<file path="src/rtl/snax_mac_job_sequencer.sv">
`timescale 1ns/1ps
// Job sequencer for a SNAX MAC engine: programs config registers over the peripheral
// bus, triggers the engine, times it until its event, polls status, then reports cycles.
module snax_mac_job_sequencer #(
    parameter int unsigned NumCfgRegs = 4,
    parameter int unsigned IdWidth    = 5,
    parameter logic [31:0] CfgBase    = 32'h40
) (
    input  logic                       clk_i,
    input  logic                       rst_ni,

    input  logic                       job_valid_i,
    output logic                       job_ready_o,
    input  logic [32*NumCfgRegs-1:0]   job_cfg_i,

    output logic                       resp_valid_o,
    input  logic                       resp_ready_i,
    output logic [31:0]                resp_cycles_o,

    output logic                       periph_req_o,
    input  logic                       periph_gnt_i,
    output logic [31:0]                periph_add_o,
    output logic                       periph_wen_o,
    output logic [3:0]                 periph_be_o,
    output logic [31:0]                periph_data_o,
    output logic [IdWidth-1:0]         periph_id_o,

    input  logic [31:0]                periph_r_data_i,
    input  logic                       periph_r_valid_i,
    input  logic [IdWidth-1:0]         periph_r_id_i,

    input  logic                       evt_i
);

    localparam int unsigned     IdxW    = (NumCfgRegs > 1) ? $clog2(NumCfgRegs) : 1;
    localparam logic [IdxW-1:0] LastIdx = IdxW'(NumCfgRegs - 1);

    localparam logic [31:0] TrigAddr   = 32'h00;
    localparam logic [31:0] StatusAddr = 32'h0C;

    typedef enum logic [2:0] {
        StIdle,
        StCfg,
        StTrig,
        StWaitEvt,
        StPollReq,
        StPollRsp,
        StResp
    } state_e;

    state_e                   r_state;
    state_e                   w_state_d;
    logic [32*NumCfgRegs-1:0] r_cfg;
    logic [IdxW-1:0]          r_idx;
    logic [31:0]              r_cnt;
    logic [IdWidth-1:0]       r_tag;
    logic [IdWidth-1:0]       r_rd_tag;
    logic                     w_gnt;
    logic                     w_rsp_hit;

    assign w_gnt         = periph_req_o & periph_gnt_i;
    assign w_rsp_hit     = periph_r_valid_i && (periph_r_id_i == r_rd_tag);
    assign resp_cycles_o = r_cnt;

    always_comb begin
        w_state_d     = r_state;
        job_ready_o   = 1'b0;
        resp_valid_o  = 1'b0;
        periph_req_o  = 1'b0;
        periph_wen_o  = 1'b1;
        periph_be_o   = 4'h0;
        periph_add_o  = 32'h0;
        periph_data_o = 32'h0;
        periph_id_o   = '0;
        unique case (r_state)
            StIdle: begin
                job_ready_o = 1'b1;
                if (job_valid_i) w_state_d = StCfg;
            end
            StCfg: begin
                // Fields come straight from registers, so they hold while the grant is withheld.
                periph_req_o  = 1'b1;
                periph_wen_o  = 1'b0;
                periph_be_o   = 4'hF;
                periph_add_o  = CfgBase + (32'(r_idx) << 2);
                periph_data_o = r_cfg[32*int'(r_idx) +: 32];
                periph_id_o   = r_tag;
                if (periph_gnt_i && (r_idx == LastIdx)) w_state_d = StTrig;
            end
            StTrig: begin
                periph_req_o  = 1'b1;
                periph_wen_o  = 1'b0;
                periph_be_o   = 4'hF;
                periph_add_o  = TrigAddr;
                periph_id_o   = r_tag;
                if (periph_gnt_i) w_state_d = StWaitEvt;
            end
            StWaitEvt: begin
                if (evt_i) w_state_d = StPollReq;
            end
            StPollReq: begin
                periph_req_o = 1'b1;
                periph_be_o  = 4'hF;
                periph_add_o = StatusAddr;
                periph_id_o  = r_tag;
                if (periph_gnt_i) w_state_d = StPollRsp;
            end
            StPollRsp: begin
                if (w_rsp_hit) begin
                    w_state_d = (periph_r_data_i == 32'h0) ? StResp : StPollReq;
                end
            end
            StResp: begin
                resp_valid_o = 1'b1;
                if (resp_ready_i) w_state_d = StIdle;
            end
            default: w_state_d = StIdle;
        endcase
    end

    always_ff @(posedge clk_i or negedge rst_ni) begin
        if (!rst_ni) begin
            r_state  <= StIdle;
            r_cfg    <= '0;
            r_idx    <= '0;
            r_cnt    <= 32'h0;
            r_tag    <= '0;
            r_rd_tag <= '0;
        end else begin
            r_state <= w_state_d;

            if (r_state == StIdle && job_valid_i) begin
                r_cfg <= job_cfg_i;
                r_idx <= '0;
            end else if (r_state == StCfg && periph_gnt_i) begin
                r_idx <= r_idx + IdxW'(1);
            end

            if (w_gnt) r_tag <= r_tag + IdWidth'(1);

            if (r_state == StPollReq && periph_gnt_i) r_rd_tag <= r_tag;

            // The event cycle itself is not counted; the count saturates rather than wraps.
            if (r_state == StTrig && periph_gnt_i) begin
                r_cnt <= 32'h0;
            end else if (r_state == StWaitEvt && !evt_i && r_cnt != 32'hFFFF_FFFF) begin
                r_cnt <= r_cnt + 32'd1;
            end
        end
    end

endmodule
</file>
<file path="config.mk">
export PLATFORM = ihp-sg13g2
export DESIGN_NAME = snax_mac_job_sequencer
export DESIGN_NICKNAME = d
export VERILOG_FILES = /design/src/rtl/snax_mac_job_sequencer.sv
export SDC_FILE = /design/constraint.sdc
export NUM_CORES = 1
export LEC_CHECK = 0
export BUFFER_PORTS_ARGS = -buffer_cell sg13g2_buf_1
export CAP_MARGIN = 20
export CORE_ASPECT_RATIO = 1.25
export CORE_MARGIN = 20
export CORE_UTILIZATION = 48
export DETAILED_ROUTE_END_ITERATION = 10
export GPL_TIMING_DRIVEN = 0
export PLACE_DENSITY = 0.84
export SLEW_MARGIN = 20
export SYNTH_ARGS = -nofsm -noshare
export SYNTH_HDL_FRONTEND = slang
export SYNTH_SLANG_ARGS = --single-unit
export TNS_END_PERCENT = 1
</file>
<file path="constraint.sdc">
create_clock -name clk_i -period 4 [get_ports clk_i]
set_clock_uncertainty 0.05 [all_clocks]
set_input_delay 0.2 -clock clk_i [delete_from_list [all_inputs] [get_ports clk_i]]
set_output_delay 0.2 -clock clk_i [all_outputs]
set_load 0.02 [all_outputs]
</file>
## Word level (Yosys, flattened, before mapping)

Cells that the tools add are included.

| cells by class | value |
|---|---|
| equal/unequal tests | 16 |
| reduce and logical (&&, ||, !) cells | 16 |
| shifts and indexed selects | 1 |
| add/subtract/negate cells | 4 |
| bitwise logic cells | 1 |
| multiplexer cells | 21 |

Operator list:

| cell | number |
|---|---|
| $shiftx A128 B8 Y32 | 1 |
| $mux W32 | 3 |
| $add A32 B1 Y32 const B | 1 |
| $logic_not A32 Y1 | 1 |
| $ne A32 B32 Y1 const B | 1 |
| $mux W3 | 7 |
| $pmux W3 S7 | 1 |
| $pmux W8 S2 | 1 |
| $ne A2 B2 Y1 const B | 7 |
| $eq A3 B3 Y1 const B | 3 |
| $add A7 B4 Y8 const A | 1 |
| $logic_and A1 B1 Y1 | 8 |
| $reduce_and A7 Y1 | 1 |
| $eq A3 B2 Y1 const B | 2 |
| $mux W2 | 3 |
| $add A5 B1 Y5 const B | 1 |
| $eq A5 B5 Y1 | 1 |
| $mux W5 | 1 |
| $mux W1 | 4 |
| $mux W4 | 1 |
| $reduce_bool A2 Y1 | 2 |
| $eq A3 B1 Y1 const B | 1 |
| $logic_not A3 Y1 | 1 |
| $reduce_or A3 Y1 | 1 |
| 5 further kinds | 5 |

| word-level totals | value |
|---|---|
| flip-flop bits (word level) | 175 |
| output and inout port bits | 109 |
| logic and storage cells | 65 |

## Logic depth before layout (Yosys ltp)

Gate-level depths: netlist of the first run.

| logic depth | value |
|---|---|
| depth after elaboration | 5 |
| depth in mapped cells | 10 |
| depth with buffers taken out | 6 |

## Least setup slack after synthesis of the first run

Ideal clock, no wire load.

| path | value |
|---|---|
| kind | register to register |
| start point | reg r_cnt[2] (netlist: resp_cycles_o[2]) |
| end point | reg r_cnt[16] (netlist: resp_cycles_o[16]) |
| path buffers | 2 |
| required time | 3.832 ns |
| cell stages (with the launch flop) | 9 |
| setup slack | 2.541 ns |
| setup time | 0.118 ns |
| data arrival time | 1.291 ns |
| cells stage by stage | dfrbpq_1 -> and4_1 -> and3_1 -> buf_8 -> nand3_1 -> buf_4 -> nor3_2 -> nand4_1 -> mux2_1 |

| between the ends | value |
|---|---|
| cells in the longest elaborated chain, start to end | 3 |

Ends and longest elaborated chain:

| element | line | RTL |
|---|---|---|
| start, declared | 55 | `logic [31:0] r_cnt;` |
| start signal, assigned | 147 | `r_cnt <= r_cnt + 32'd1;` |
| $add A32 B1 Y32 or $ne A32 B32 Y1 (tied branches) | 147, 146 |  |
| $mux W32 or $logic_and A1 B1 Y1 (tied branches) | 146 | `end else if (r_state == StWaitEvt && !evt_i && r_cnt != 32'hFFFF_FFFF) begin` |
| $mux W32 or $reduce_bool A2 Y1 (tied branches) | n/a |  |

Parallel ways exist; a longest one is shown, timed or not. The select of a mux whose other input is x is not followed.
A chain may end at the register's enable or synchronous reset.

## Final worst setup path of the first run

| path | value |
|---|---|
| start point | reg r_idx[0] |
| end point | out periph_data_o[22] |

| between the ends | value |
|---|---|
| cells in the longest elaborated chain, start to end | 2 |

Ends and longest elaborated chain:

| element | line | RTL |
|---|---|---|
| start, declared | 54 | `logic [IdxW-1:0] r_idx;` |
| start signal, assigned | 136 | `r_idx <= r_idx + IdxW'(1);` |
| $shiftx A128 B8 Y32 | 86 | `periph_data_o = r_cfg[32*int'(r_idx) +: 32];` |
| $mux W32 | 75 | `unique case (r_state)` |
| end, declared | 25 | `output logic [31:0] periph_data_o,` |

Every way passes these cells.

==> results of run 1 <==
cell type report:
type                            instances  area share
Inverter                                9     0.00226
Sequential cell                       175       0.396
Clock buffer                           49      0.0695
Timing Repair Buffer                  442       0.202
Buffer                                 81      0.0318
Clock inverter                         15     0.00377
Multi-Input combinational cell        413       0.285
Tie cell                               29     0.00973
power by group through the flow:
stage	Clock, mW	Sequential [mW]	Combinational [mW]
3_3_place_gp	0	3.69	1.97
2_1_floorplan	0	3.58	1.53
4_1_cts	1.78	3.66	2.18
6_report	1.77	3.69	2.23
5_1_grt	1.86	3.74	2.38
3_5_place_dp	0	3.67	2.09
through the flow:
stage	cells	util
2_1_floorplan	707	-
3_3_place_gp	957	0.555
3_5_place_dp	1021	0.570
4_1_cts	1212	0.686
5_1_grt	1213	0.686
6_report	1213	0.686
cells in the final DEF, fill, tap and decap left out:
master,n
and3_1,9
buf_4,3
a21o_1,2
and2_1,51
buf_2,7
and4_1,8
dfrbpq_1,175
buf_16,16
nand2b_1,3
buf_8,37
xnor2_1,15
nor2_2,1
nand4_1,13
mux4_1,32
nor4_2,1
buf_1,381
o21ai_1,13
nand2b_2,1
nor2_1,30
mux2_1,137
nor3_1,9
or2_1,2
nor2b_1,3
inv_1,24
xor2_1,14
nand3b_1,2
dlygate4sd3_1,128
nand2_1,18
a22oi_1,4
tielo,29
a21oi_1,8
nor4_1,10
nand3_1,26
nor3_2,1
worst max-delay path, stage by stage (launching register included):
cell and delay (ns):
dfrbpq_1 0.17, buf_1 0.14, buf_1 0.32, buf_2 0.21
buf_1 0.38, mux4_1 0.33, and2_1 0.09, buf_1 0.14
path summary, 6_finish.rpt:
kind | start | endpoint | slack (ns) | cells after the start
setup / recovery | r_idx[0] | periph_data_o[22] | 1.59 | 7
hold / removal | evt_i | r_state[2] | 0.03 | 3
setup reg to reg | r_state[0] | r_cfg[42] | 2.04 | 10
hold reg to reg | r_tag[4] | r_tag[4] | 0.25 | 1
max in group asynchronous | rst_ni | r_cfg[106] | 2.81 | 6
min in group asynchronous | rst_ni | r_tag[2] | 0.32 | 3
registers in the layout (all words and copies together) (netlist names):
register / cells
r_state: 3
r_tag: 5
r_rd_tag: 5
resp_cycles_o: 32
r_idx: 2
r_cfg: 128
metal layers:
layer   global-route usage  part of all wire  vias to the layer above  routed length (um)
Metal5                   0                 0                        -                   0
Metal3               0.161              0.40                      232               17000
Metal1                   -                 -                     3602                   -
Metal2               0.304              0.55                     3436               23300
Metal4              0.0163             0.056                        0                2370
repair_timing:
action | CTS | global route
endpoints found under the setup margin | 0 | 0
gates resized for setup | 0 | 0
endpoints found under the hold margin | 127 | 1
hold buffers | 127 | 1
setup buffers | 0 | 0
kinds of logic after synthesis:
kind of cell,count (synthesis),share of synthesized area
compound gates,27,0.0168
xor+xnor,29,0.0272
buf+inv,90,0.0476
flops,175,0.554
mux,169,0.239
other cells,1,0.000469
simple gates,188,0.114
==> summary.txt, run 1 <==
Floorplanning
  • Die Area: 0.0483 mm^2
  • Die Wd: 201 um
  • Rows: 52
  • Core area: 0.0315 mm^2
  • I/O pins: 281
  • Die Y: ~240 um
  • Initial Utilization: 0.491
  • Tapcells: 0

Finish
  • Fraction of layout cells with a size suffix above 1: 0.0552
  • Layout Nets: 1372
  • Multi-input gate area: 0.00616 mm^2
  • Fin area: roughly 0.022 mm^2
  • FILL cells: ~1300
  • Register area: 0.00857 mm^2
  • Synth-to-Final Area Change: 39.8%
  • Diodes inserted: 0

Routing
  • Iter 0 DRT Violations: 521
  • Post-route ant nets: 0
  • Wire per inst: 35.2 um
  • Drt via density: 5.99
  • Routed via count: 7270
  • Drt pass-1 iters: 4
  • Final WL: 42700 um
  • Number of remaining DRC errors: 0

Timing
  • PnR worst setup slack: 1.59 ns
  • Final setup vio count: 0
  • Min Tclk post-route: 2.41 ns
  • Max-fanout violation count: 1
  • Final hold vios: 0
  • Fmax: 414 MHz
  • Measured slew at the worst slew-check pin: around 0.45 ns
  • Hold Worst Slack: between 0.02 and 0.03 ns
  • Slew headroom: 0.822
  • Final-report max-slew violation count: 0
  • Tcrit/Tclk final: 0.603
  • Setup TNS: 0 ns
  • Unrepaired setup endpoints after global routing: no

Yosys
  • Syn Std Cell Area: roughly 0.015 mm^2
  • Top-area cell type share of the netlist area: 0.554
  • #FFs+latches synth: about 180
  • Unique masters post-synth: 32
  • Synth top area cells: dfrbpq_1 (55%), mux2_1 (16%), mux4_1 (7.9%)
  • Top_reg_cell synth: dfrbpq_1
  • Synth area leader: dfrbpq_1
  • Cells after Synth: 679
  • Syn avg cell area: 22.8 um^2
  • Top cells by count, synth: dfrbpq_1 (175), mux2_1 (137), buf_1 (67)
  • Synthesis Warnings: 1
  • Sequential cell area fraction in the yosys report: 0.554
  • Most common cell in the synthesized netlist: dfrbpq_1

Power
  • Sequential power share: 0.480
  • Switching share of total power: 0.245
  • Net switching power: approximately 1.9 mW
  • Max VDD drop: 4.59 mV
  • Total power: 7.69 mW
  • Clock network power share: 0.231
  • Power share of the combinational group: 0.290
  • Static Leak: 818 nW
  • Internal: 5.81 mW
  • P per Cell Area: 356 mW/mm^2

Worst setup path
  • WP data required: approximately 3.8 ns
  • CP Max Fanout: 8
  • Worst EP arrival: 2.16 ns
  • CP Launch Type: flop
  • WS Path Type: reg2out
  • Critical path capture point type: output port

Outcome
  • Failing checks: fanout limit
  • Status: finished with violations

Flow run
  • Max-Cap Viols: 0

Clock network
  • Clock transition at the registers of the reported paths: approximately 0.030 ns
  • CTS tree: built
  • H-tree depth: 5
  • Clock sink total: 175
  • TritonCTS Buffers: 49
  • Root Driver: buf_8
  • CTS max path bufs: 3
  • Later-pin clock latency in the skew report: 0.37 ns

Placed design
  • Cell Area, Placed: 0.0180 mm^2
  • Dpl ws: ~2.0 ns
  • Hpwl dp: between 20000 and 30000 um
  • IO buf count: 250
  • Final Wtd Congestion: 0.574

Global route
  • Pin count of the biggest net entering global routing: 17
  • Initial antenna violation count: 0
  • Overall routing resource usage: 0.116
  • Remaining Overflow, GRT: 0
  • First-pass GRT wire length: 61900 um
  • Vias in the first global route: 7591

Worst hold path
  • Hold crit path type: in2reg
Power figures use the tool's default switching activity.
==> run 2, diff against run 1 <==
PLACE_DENSITY = 0.87   (was 0.84)
clock period = 2.15 ns   (was 4 ns; I/O delays follow)
==> summary.txt, run 2 (same netlist as run 1, synthesis figures left out) <==
Worst setup path
  • Crit Reg-Reg Startpoint: r_state[2] (was r_state[0])
  • WS Path Type: reg2out (unchanged)
  • Ordered list of cells on the worst path: buf_1, buf_2, buf_2, buf_2, mux4_1, and2_1, buf_1 (was buf_1, buf_1, buf_2, buf_1, mux4_1, and2_1, buf_1)
  • Critical path capture point type: output port (unchanged)
  • Worst Setup SP: r_idx[0] (unchanged)
  • CP Max Fanout: 8 (unchanged)
  • CP Launch Type: flop (unchanged)
  • WP data required: 1.99 ns (was 3.75 ns)
  • Critical path's slowest cell: mux4_1 (was buf_1)
  • Worst EP arrival: 1.85 ns (was 2.16 ns)
  • CP max stage delay: 0.32 ns (was 0.38 ns)
  • Worst path most repeated cell: buf_2 (was buf_1)

Timing
  • Min Tclk post-route: between 2 and 2.5 ns
  • Final-report max-slew violation count: 0 (unchanged)
  • PnR worst setup slack: 0.140 ns (was 1.59 ns)
  • Final setup vio count: 0 (unchanged)
  • Tcrit/Tclk final: 0.935
  • Unrepaired setup endpoints after global routing: no (unchanged)
  • Final hold vios: 0 (unchanged)
  • Measured slew at the worst slew-check pin: 0.337 ns (was 0.447 ns)
  • Max-fanout violation count: 1 (unchanged)
  • Slew headroom: 0.866 (was 0.822)
  • Fmax: 498 MHz

Power
  • Static Leak: 817 nW (was 818 nW)
  • Total power: 14.5 mW (was 7.69 mW)
  • Max VDD drop: 9.68 mV (was 4.59 mV)
  • P per Cell Area: 665 mW/mm^2 (was 356 mW/mm^2)

Floorplanning
  • Die Wd: 201 um (unchanged)
  • I/O pins: 281 (unchanged)
  • Die Y: 241 um (unchanged)
  • Rows: 52 (unchanged)
  • Core area: 0.0315 mm^2 (unchanged)
  • Tapcells: 0 (unchanged)
  • Die Area: 0.0483 mm^2 (unchanged)
  • Initial Utilization: 0.491 (unchanged)

Routing
  • Number of remaining DRC errors: 0 (unchanged)
  • Metal4 Routed Length: 2450 um (was 2370 um)
  • Max Used Layer: Metal5 (was Metal4)
  • Drt pass-1 iters: 6 (was 4)
  • Final WL: 44300 um (was 42700 um)
  • Drt via density: 6.19 (was 5.99)
  • Wire per inst: 36.3 um (was 35.2 um)
  • Metal3 Wirelength: 17600 um (was 17000 um)
  • Post-route ant nets: 0 (unchanged)
  • Wl on Metal2: 24300 um (was 23300 um)
  • Routed via count: 7557 (was 7270)
  • Iter 0 DRT Violations: 641 (was 521)

Outcome
  • Status: finished with violations (unchanged)
  • Failing checks: fanout limit (unchanged)

Clock network
  • Clock transition at the registers of the reported paths: 0.03 ns (about the same)
  • CTS max path bufs: 3 (unchanged)
  • CTS tree: built (unchanged)
  • Root Driver: buf_8 (unchanged)
  • Clock sink total: 175 (unchanged)
  • Later-pin clock latency in the skew report: 0.37 ns (about the same)
  • H-tree depth: 5 (unchanged)
  • TritonCTS Buffers: 49 (unchanged)

Finish
  • Most flop-heavy register: r_cfg (unchanged)
  • Diodes inserted: 0 (unchanged)
  • Register area: 0.00857 mm^2 (unchanged)
  • Synth-to-Final Area Change: 40.5% (was 39.8%)
  • Multi-input gate area: 0.00616 mm^2 (unchanged)
  • FILL cells: 1296 (was 1321)
  • Layout Nets: 1380 (was 1372)
  • Fin area: 0.0217 mm^2 (was 0.0216 mm^2)
  • Flip-flop count of the largest register after layout: 128 (unchanged)
  • Most frequent cells in the layout: buf_1 (377), dfrbpq_1 (175), mux2_1 (137), dlygate4sd3_1 (133), and2_1 (51) (was buf_1 (381), dfrbpq_1 (175), mux2_1 (137), dlygate4sd3_1 (128), and2_1 (51))
  • Commonest non-fill, non-tap cell in the layout: buf_1 (unchanged)
  • Fraction of layout cells with a size suffix above 1: 0.0606 (was 0.0552)

Placed design
  • Dpl ws: 0.149 ns (was 1.97 ns)
  • Final Wtd Congestion: 0.584 (was 0.574)
  • Cell Area, Placed: 0.0180 mm^2 (about the same)
  • IO buf count: 250 (unchanged)
  • Hpwl dp: 29600 um (was 29200 um)

Global route
  • Remaining Overflow, GRT: 0 (unchanged)
  • Vias in the first global route: 7713 (was 7591)
  • Pin count of the biggest net entering global routing: 17 (unchanged)
  • Overall routing resource usage: 0.121 (was 0.116)
  • First-pass GRT wire length: 64100 um (was 61900 um)
  • Initial antenna violation count: 0 (unchanged)

Worst hold path
  • Hold_sp: job_valid_i (was evt_i)
  • Hold crit path type: in2reg (unchanged)

Flow run
  • Max-Cap Viols: 0 (unchanged)
==> run 2: cell count changes in the layout (fill, tap and decap cells not counted), sizes merged <==
cell         previous run  this run
dlygate4sd3           128       133
buf                   444       447
==> run 2: routing by layer <==
layer | vias up | GRT usage
Metal1 | 3607 | -
Metal2 | 3657 | 0.326
Metal3 | 291 | 0.164
Metal4 | 2 | 0.0106
Metal5 | - | 0
==> run 2: area by class of cell <==
type,count,area share
clock buffers,49,0.0692
tie cells,29,0.00968
multi-input cells,413,0.283
plain buffers,81,0.0317
inverters,9,0.00225
flip-flops and latches,175,0.394
repair buffers,450,0.206
clock inverters,15,0.00375
==> run 2: final timing paths <==
path | slack (ns) | endpoint | cells past startpoint
worst min register to register | 0.25 | r_tag[4] | 1
max in group asynchronous | 1.04 | r_cfg[94] | 6
min in group asynchronous | 0.26 | r_cfg[127] | 3
worst max-delay path | 0.14 | periph_data_o[22] | 7
worst max register to register | 0.22 | r_cfg[29] | 10
worst min-delay path | 0.05 | r_state[0] | 4
==> run 2: repair_timing <==
| item | in CTS | in global routing |
|---|---|---|
| gates cloned | 0 | 0 |
| setup endpoints to repair | 23 | 25 |
| resized for setup | 3 | 4 |
| setup buffers | 0 | 0 |
| hold endpoints to repair | 130 | 0 |
| hold buffers | 133 | 0 |
==> run 2: where the power goes <==
group | internal (mW) | total [mW] | switching [mW]
Clock | 2.23 | 3.35 | 1.12
Combinational | 2.31 | 4.23 | 1.92
Sequential | 6.30 | 6.87 | 0.572
==> run 2: critical path, delay by kind of cell, from the launching register on <==
kind,cells,cell delay [ns]
buf+inv,5,0.90
flops,1,0.17
mux,1,0.32
simple gates,1,0.09
==> run 2: metrics by stage <==
stage	utilization	std cells	TNS (ns)	hold slack (ns)
6_report	0.690	1221	0	0.0510
2_1_floorplan	-	707	0	0.155
3_3_place_gp	0.555	957	-385.92	0.238
5_1_grt	0.690	1221	0	0.0200
3_5_place_dp	0.570	1024	0	0.243
4_1_cts	0.690	1221	0	0.0172
==> run 3, diff against run 2 <==
CTS_BUF_LIST = sg13g2_buf_4   (was default)
SLEW_MARGIN = default   (was 20)
==> summary.txt, run 3 (same netlist as run 1, synthesis figures left out) <==
Finish
  • Synth-to-Final Area Change: 35.8% (was 40.5%)
  • Most flop-heavy register: r_cfg (unchanged)
  • Non-Filler Instances: 1223 (was 1221)
  • Flip-flop count of the largest register after layout: 128 (unchanged)
  • Fraction of layout cells with a size suffix above 1: 0.0621 (was 0.0606)
  • Diodes inserted: 0 (unchanged)
  • Final core utilization: 0.667 (was 0.690)
  • Layout Nets: 1382 (was 1380)
  • Most frequent cells in the layout: buf_1 (375), dfrbpq_1 (175), mux2_1 (137), dlygate4sd3_1 (135), buf_4 (55) (was buf_1 (377), dfrbpq_1 (175), mux2_1 (137), dlygate4sd3_1 (133), and2_1 (51))
  • Commonest non-fill, non-tap cell in the layout: buf_1 (unchanged)

Worst setup path
  • CP Max Fanout: 8 (unchanged)
  • Worst EP arrival: 1.83 ns (was 1.85 ns)
  • WP data required: 1.99 ns (about the same)
  • CP Launch Type: flop (unchanged)
  • Critical path capture point type: output port (unchanged)
  • WS Path Type: reg2out (unchanged)
  • Worst R2R Setup Slack: 0.16 ns (was 0.22 ns)

Placed design
  • Placed insts: 1024 (unchanged)
  • Final Wtd Congestion: 0.584 (unchanged)
  • IO buf count: 250 (unchanged)
  • Hpwl dp: 29600 um (unchanged)

Timing
  • Unrepaired setup endpoints after global routing: no (unchanged)
  • Min Tclk post-route: 1.99 ns (was 2.01 ns)
  • Tcrit/Tclk final: 0.926 (was 0.935)
  • Fmax: 502 MHz (was 498 MHz)
  • Max-fanout violation count: 1 (unchanged)
  • Slew headroom: 0.862 (was 0.866)
  • Final-report max-slew violation count: 0 (unchanged)
  • Measured slew at the worst slew-check pin: 0.347 ns (was 0.337 ns)
  • Final hold vios: 0 (unchanged)
  • Final setup vio count: 0 (unchanged)

Floorplanning
  • Rows: 52 (unchanged)
  • Die Y: 241 um (unchanged)
  • Die Wd: 201 um (unchanged)
  • Core area: 0.0315 mm^2 (unchanged)
  • I/O pins: 281 (unchanged)
  • Die Area: 0.0483 mm^2 (unchanged)
  • Initial Utilization: 0.491 (unchanged)
  • Tapcells: 0 (unchanged)

Clock network
  • Later-pin clock latency in the skew report: 0.40 ns (was 0.37 ns)
  • Clock transition at the registers of the reported paths: 0.05 ns (was 0.03 ns)
  • Root Driver: buf_4 (was buf_8)
  • CTS max path bufs: 3 (unchanged)
  • Setup Fix Bufs, Post-CTS: 0 (unchanged)
  • H-tree depth: 5 (unchanged)
  • Clock sink total: 175 (unchanged)
  • TritonCTS Buffers: 49 (unchanged)
  • CTS tree: built (unchanged)

Routing
  • Drt pass-1 iters: 4 (was 6)
  • Final WL: 43300 um (was 44300 um)
  • Routed via count: 7373 (was 7557)
  • Post-route ant nets: 0 (unchanged)
  • Drt via density: 6.03 (was 6.19)
  • Wire per inst: 35.4 um (was 36.3 um)
  • Number of remaining DRC errors: 0 (unchanged)
  • Iter 0 DRT Violations: 619 (was 641)

Global route
  • First-pass GRT wire length: 62400 um (was 64100 um)
  • Overall routing resource usage: 0.117 (was 0.121)
  • GRT Max-Usage Layer: Metal2 (unchanged)
  • Remaining Overflow, GRT: 0 (unchanged)
  • Pin count of the biggest net entering global routing: 17 (unchanged)
  • Metal2 Track Usage GR: 0.314 (was 0.326)
  • Metal3 Use GR: 0.161 (was 0.164)
  • Initial antenna violation count: 0 (unchanged)
  • Vias in the first global route: 7599 (was 7713)
  • GRT Metal4 Usage: 0.0109 (was 0.0106)

Worst hold path
  • Hold crit path type: in2reg (unchanged)

Power
  • Static Leak: 839 nW (was 817 nW)
  • P per Cell Area: 608 mW/mm^2 (was 665 mW/mm^2)
  • Total power: 12.8 mW (was 14.5 mW)
  • Max VDD drop: 12.1 mV (was 9.68 mV)

Flow run
  • Max-Cap Viols: 0 (unchanged)

Outcome
  • Failing checks: fanout limit (unchanged)
  • Status: finished with violations (unchanged)
## run 3: cell count changes in the layout (fill, tap and decap cells not counted)
cell,previous run,this run
buf_2,14,13
dlygate4sd3_1,133,135
buf_16,16,0
buf_1,377,375
buf_4,3,55
buf_8,37,4
## run 3: layer usage
metal	wire, um	vias up
Metal4	2070	4
Metal2	24000	3546
Metal3	17200	221
Metal5	14	-
Metal1	-	3602
## run 3: stage by stage
stage | setup WS [ns] | hold WS (ns) | area [um^2] | setup TNS, ns
2_1_floorplan | 0.691 | 0.155 | 15700 | 0
3_3_place_gp | -2.28 | 0.238 | 17500 | -385.92
3_5_place_dp | 0.149 | 0.243 | 18000 | 0
4_1_cts | 0.0134 | 0.0349 | 21000 | 0
5_1_grt | 0.00275 | 0.0542 | 21000 | 0
6_report | 0.158 | 0.0503 | 21000 | 0
## run 3: layout make-up
| type | instances | area (um^2) |
|---|---|---|
| fillers | 1343 | 10500 |
| tie cells | 29 | 210 |
| clock inverters | 15 | 81.6 |
| clock buffers | 49 | 711 |
| inverters | 9 | 49.0 |
| repair buffers | 452 | 4540 |
| plain buffers | 81 | 689 |
| multi-input cells | 413 | 6160 |
| flip-flops and latches | 175 | 8570 |
## run 3: worst paths after layout
path / endpoint / from / cells after the start
setup / recovery: periph_data_o[26] / r_idx[0] / 7
hold / removal: r_tag[0] / periph_gnt_i / 4
setup reg to reg: r_state[1] / r_state[0] / 10
hold reg to reg: r_tag[4] / r_tag[4] / 1
max in group asynchronous: r_rd_tag[2] / rst_ni / 6
min in group asynchronous: r_cfg[127] / rst_ni / 3
## run 3: power breakdown
part           switching (mW)  internal, mW  total (mW)
Clock                   0.879         0.856        1.74
Combinational            1.87          2.33        4.21
Sequential              0.558          6.28        6.84
Total                    3.31          9.47        12.8
## run 3: repair_timing
| item | in CTS | in global routing |
|---|---|---|
| endpoints found under the hold margin | 131 | 0 |
| gates resized for setup | 5 | 7 |
| hold buffers | 135 | 0 |
| endpoints found under the setup margin | 23 | 26 |
| gates cloned | 0 | 0 |
## run 3: critical path, stage by stage (launching register included)
cell	delay [ns]
dfrbpq_1	0.18
buf_1	0.14
buf_2	0.22
buf_2	0.14
buf_2	0.22
mux4_1	0.32
and2_1	0.10
buf_1	0.11
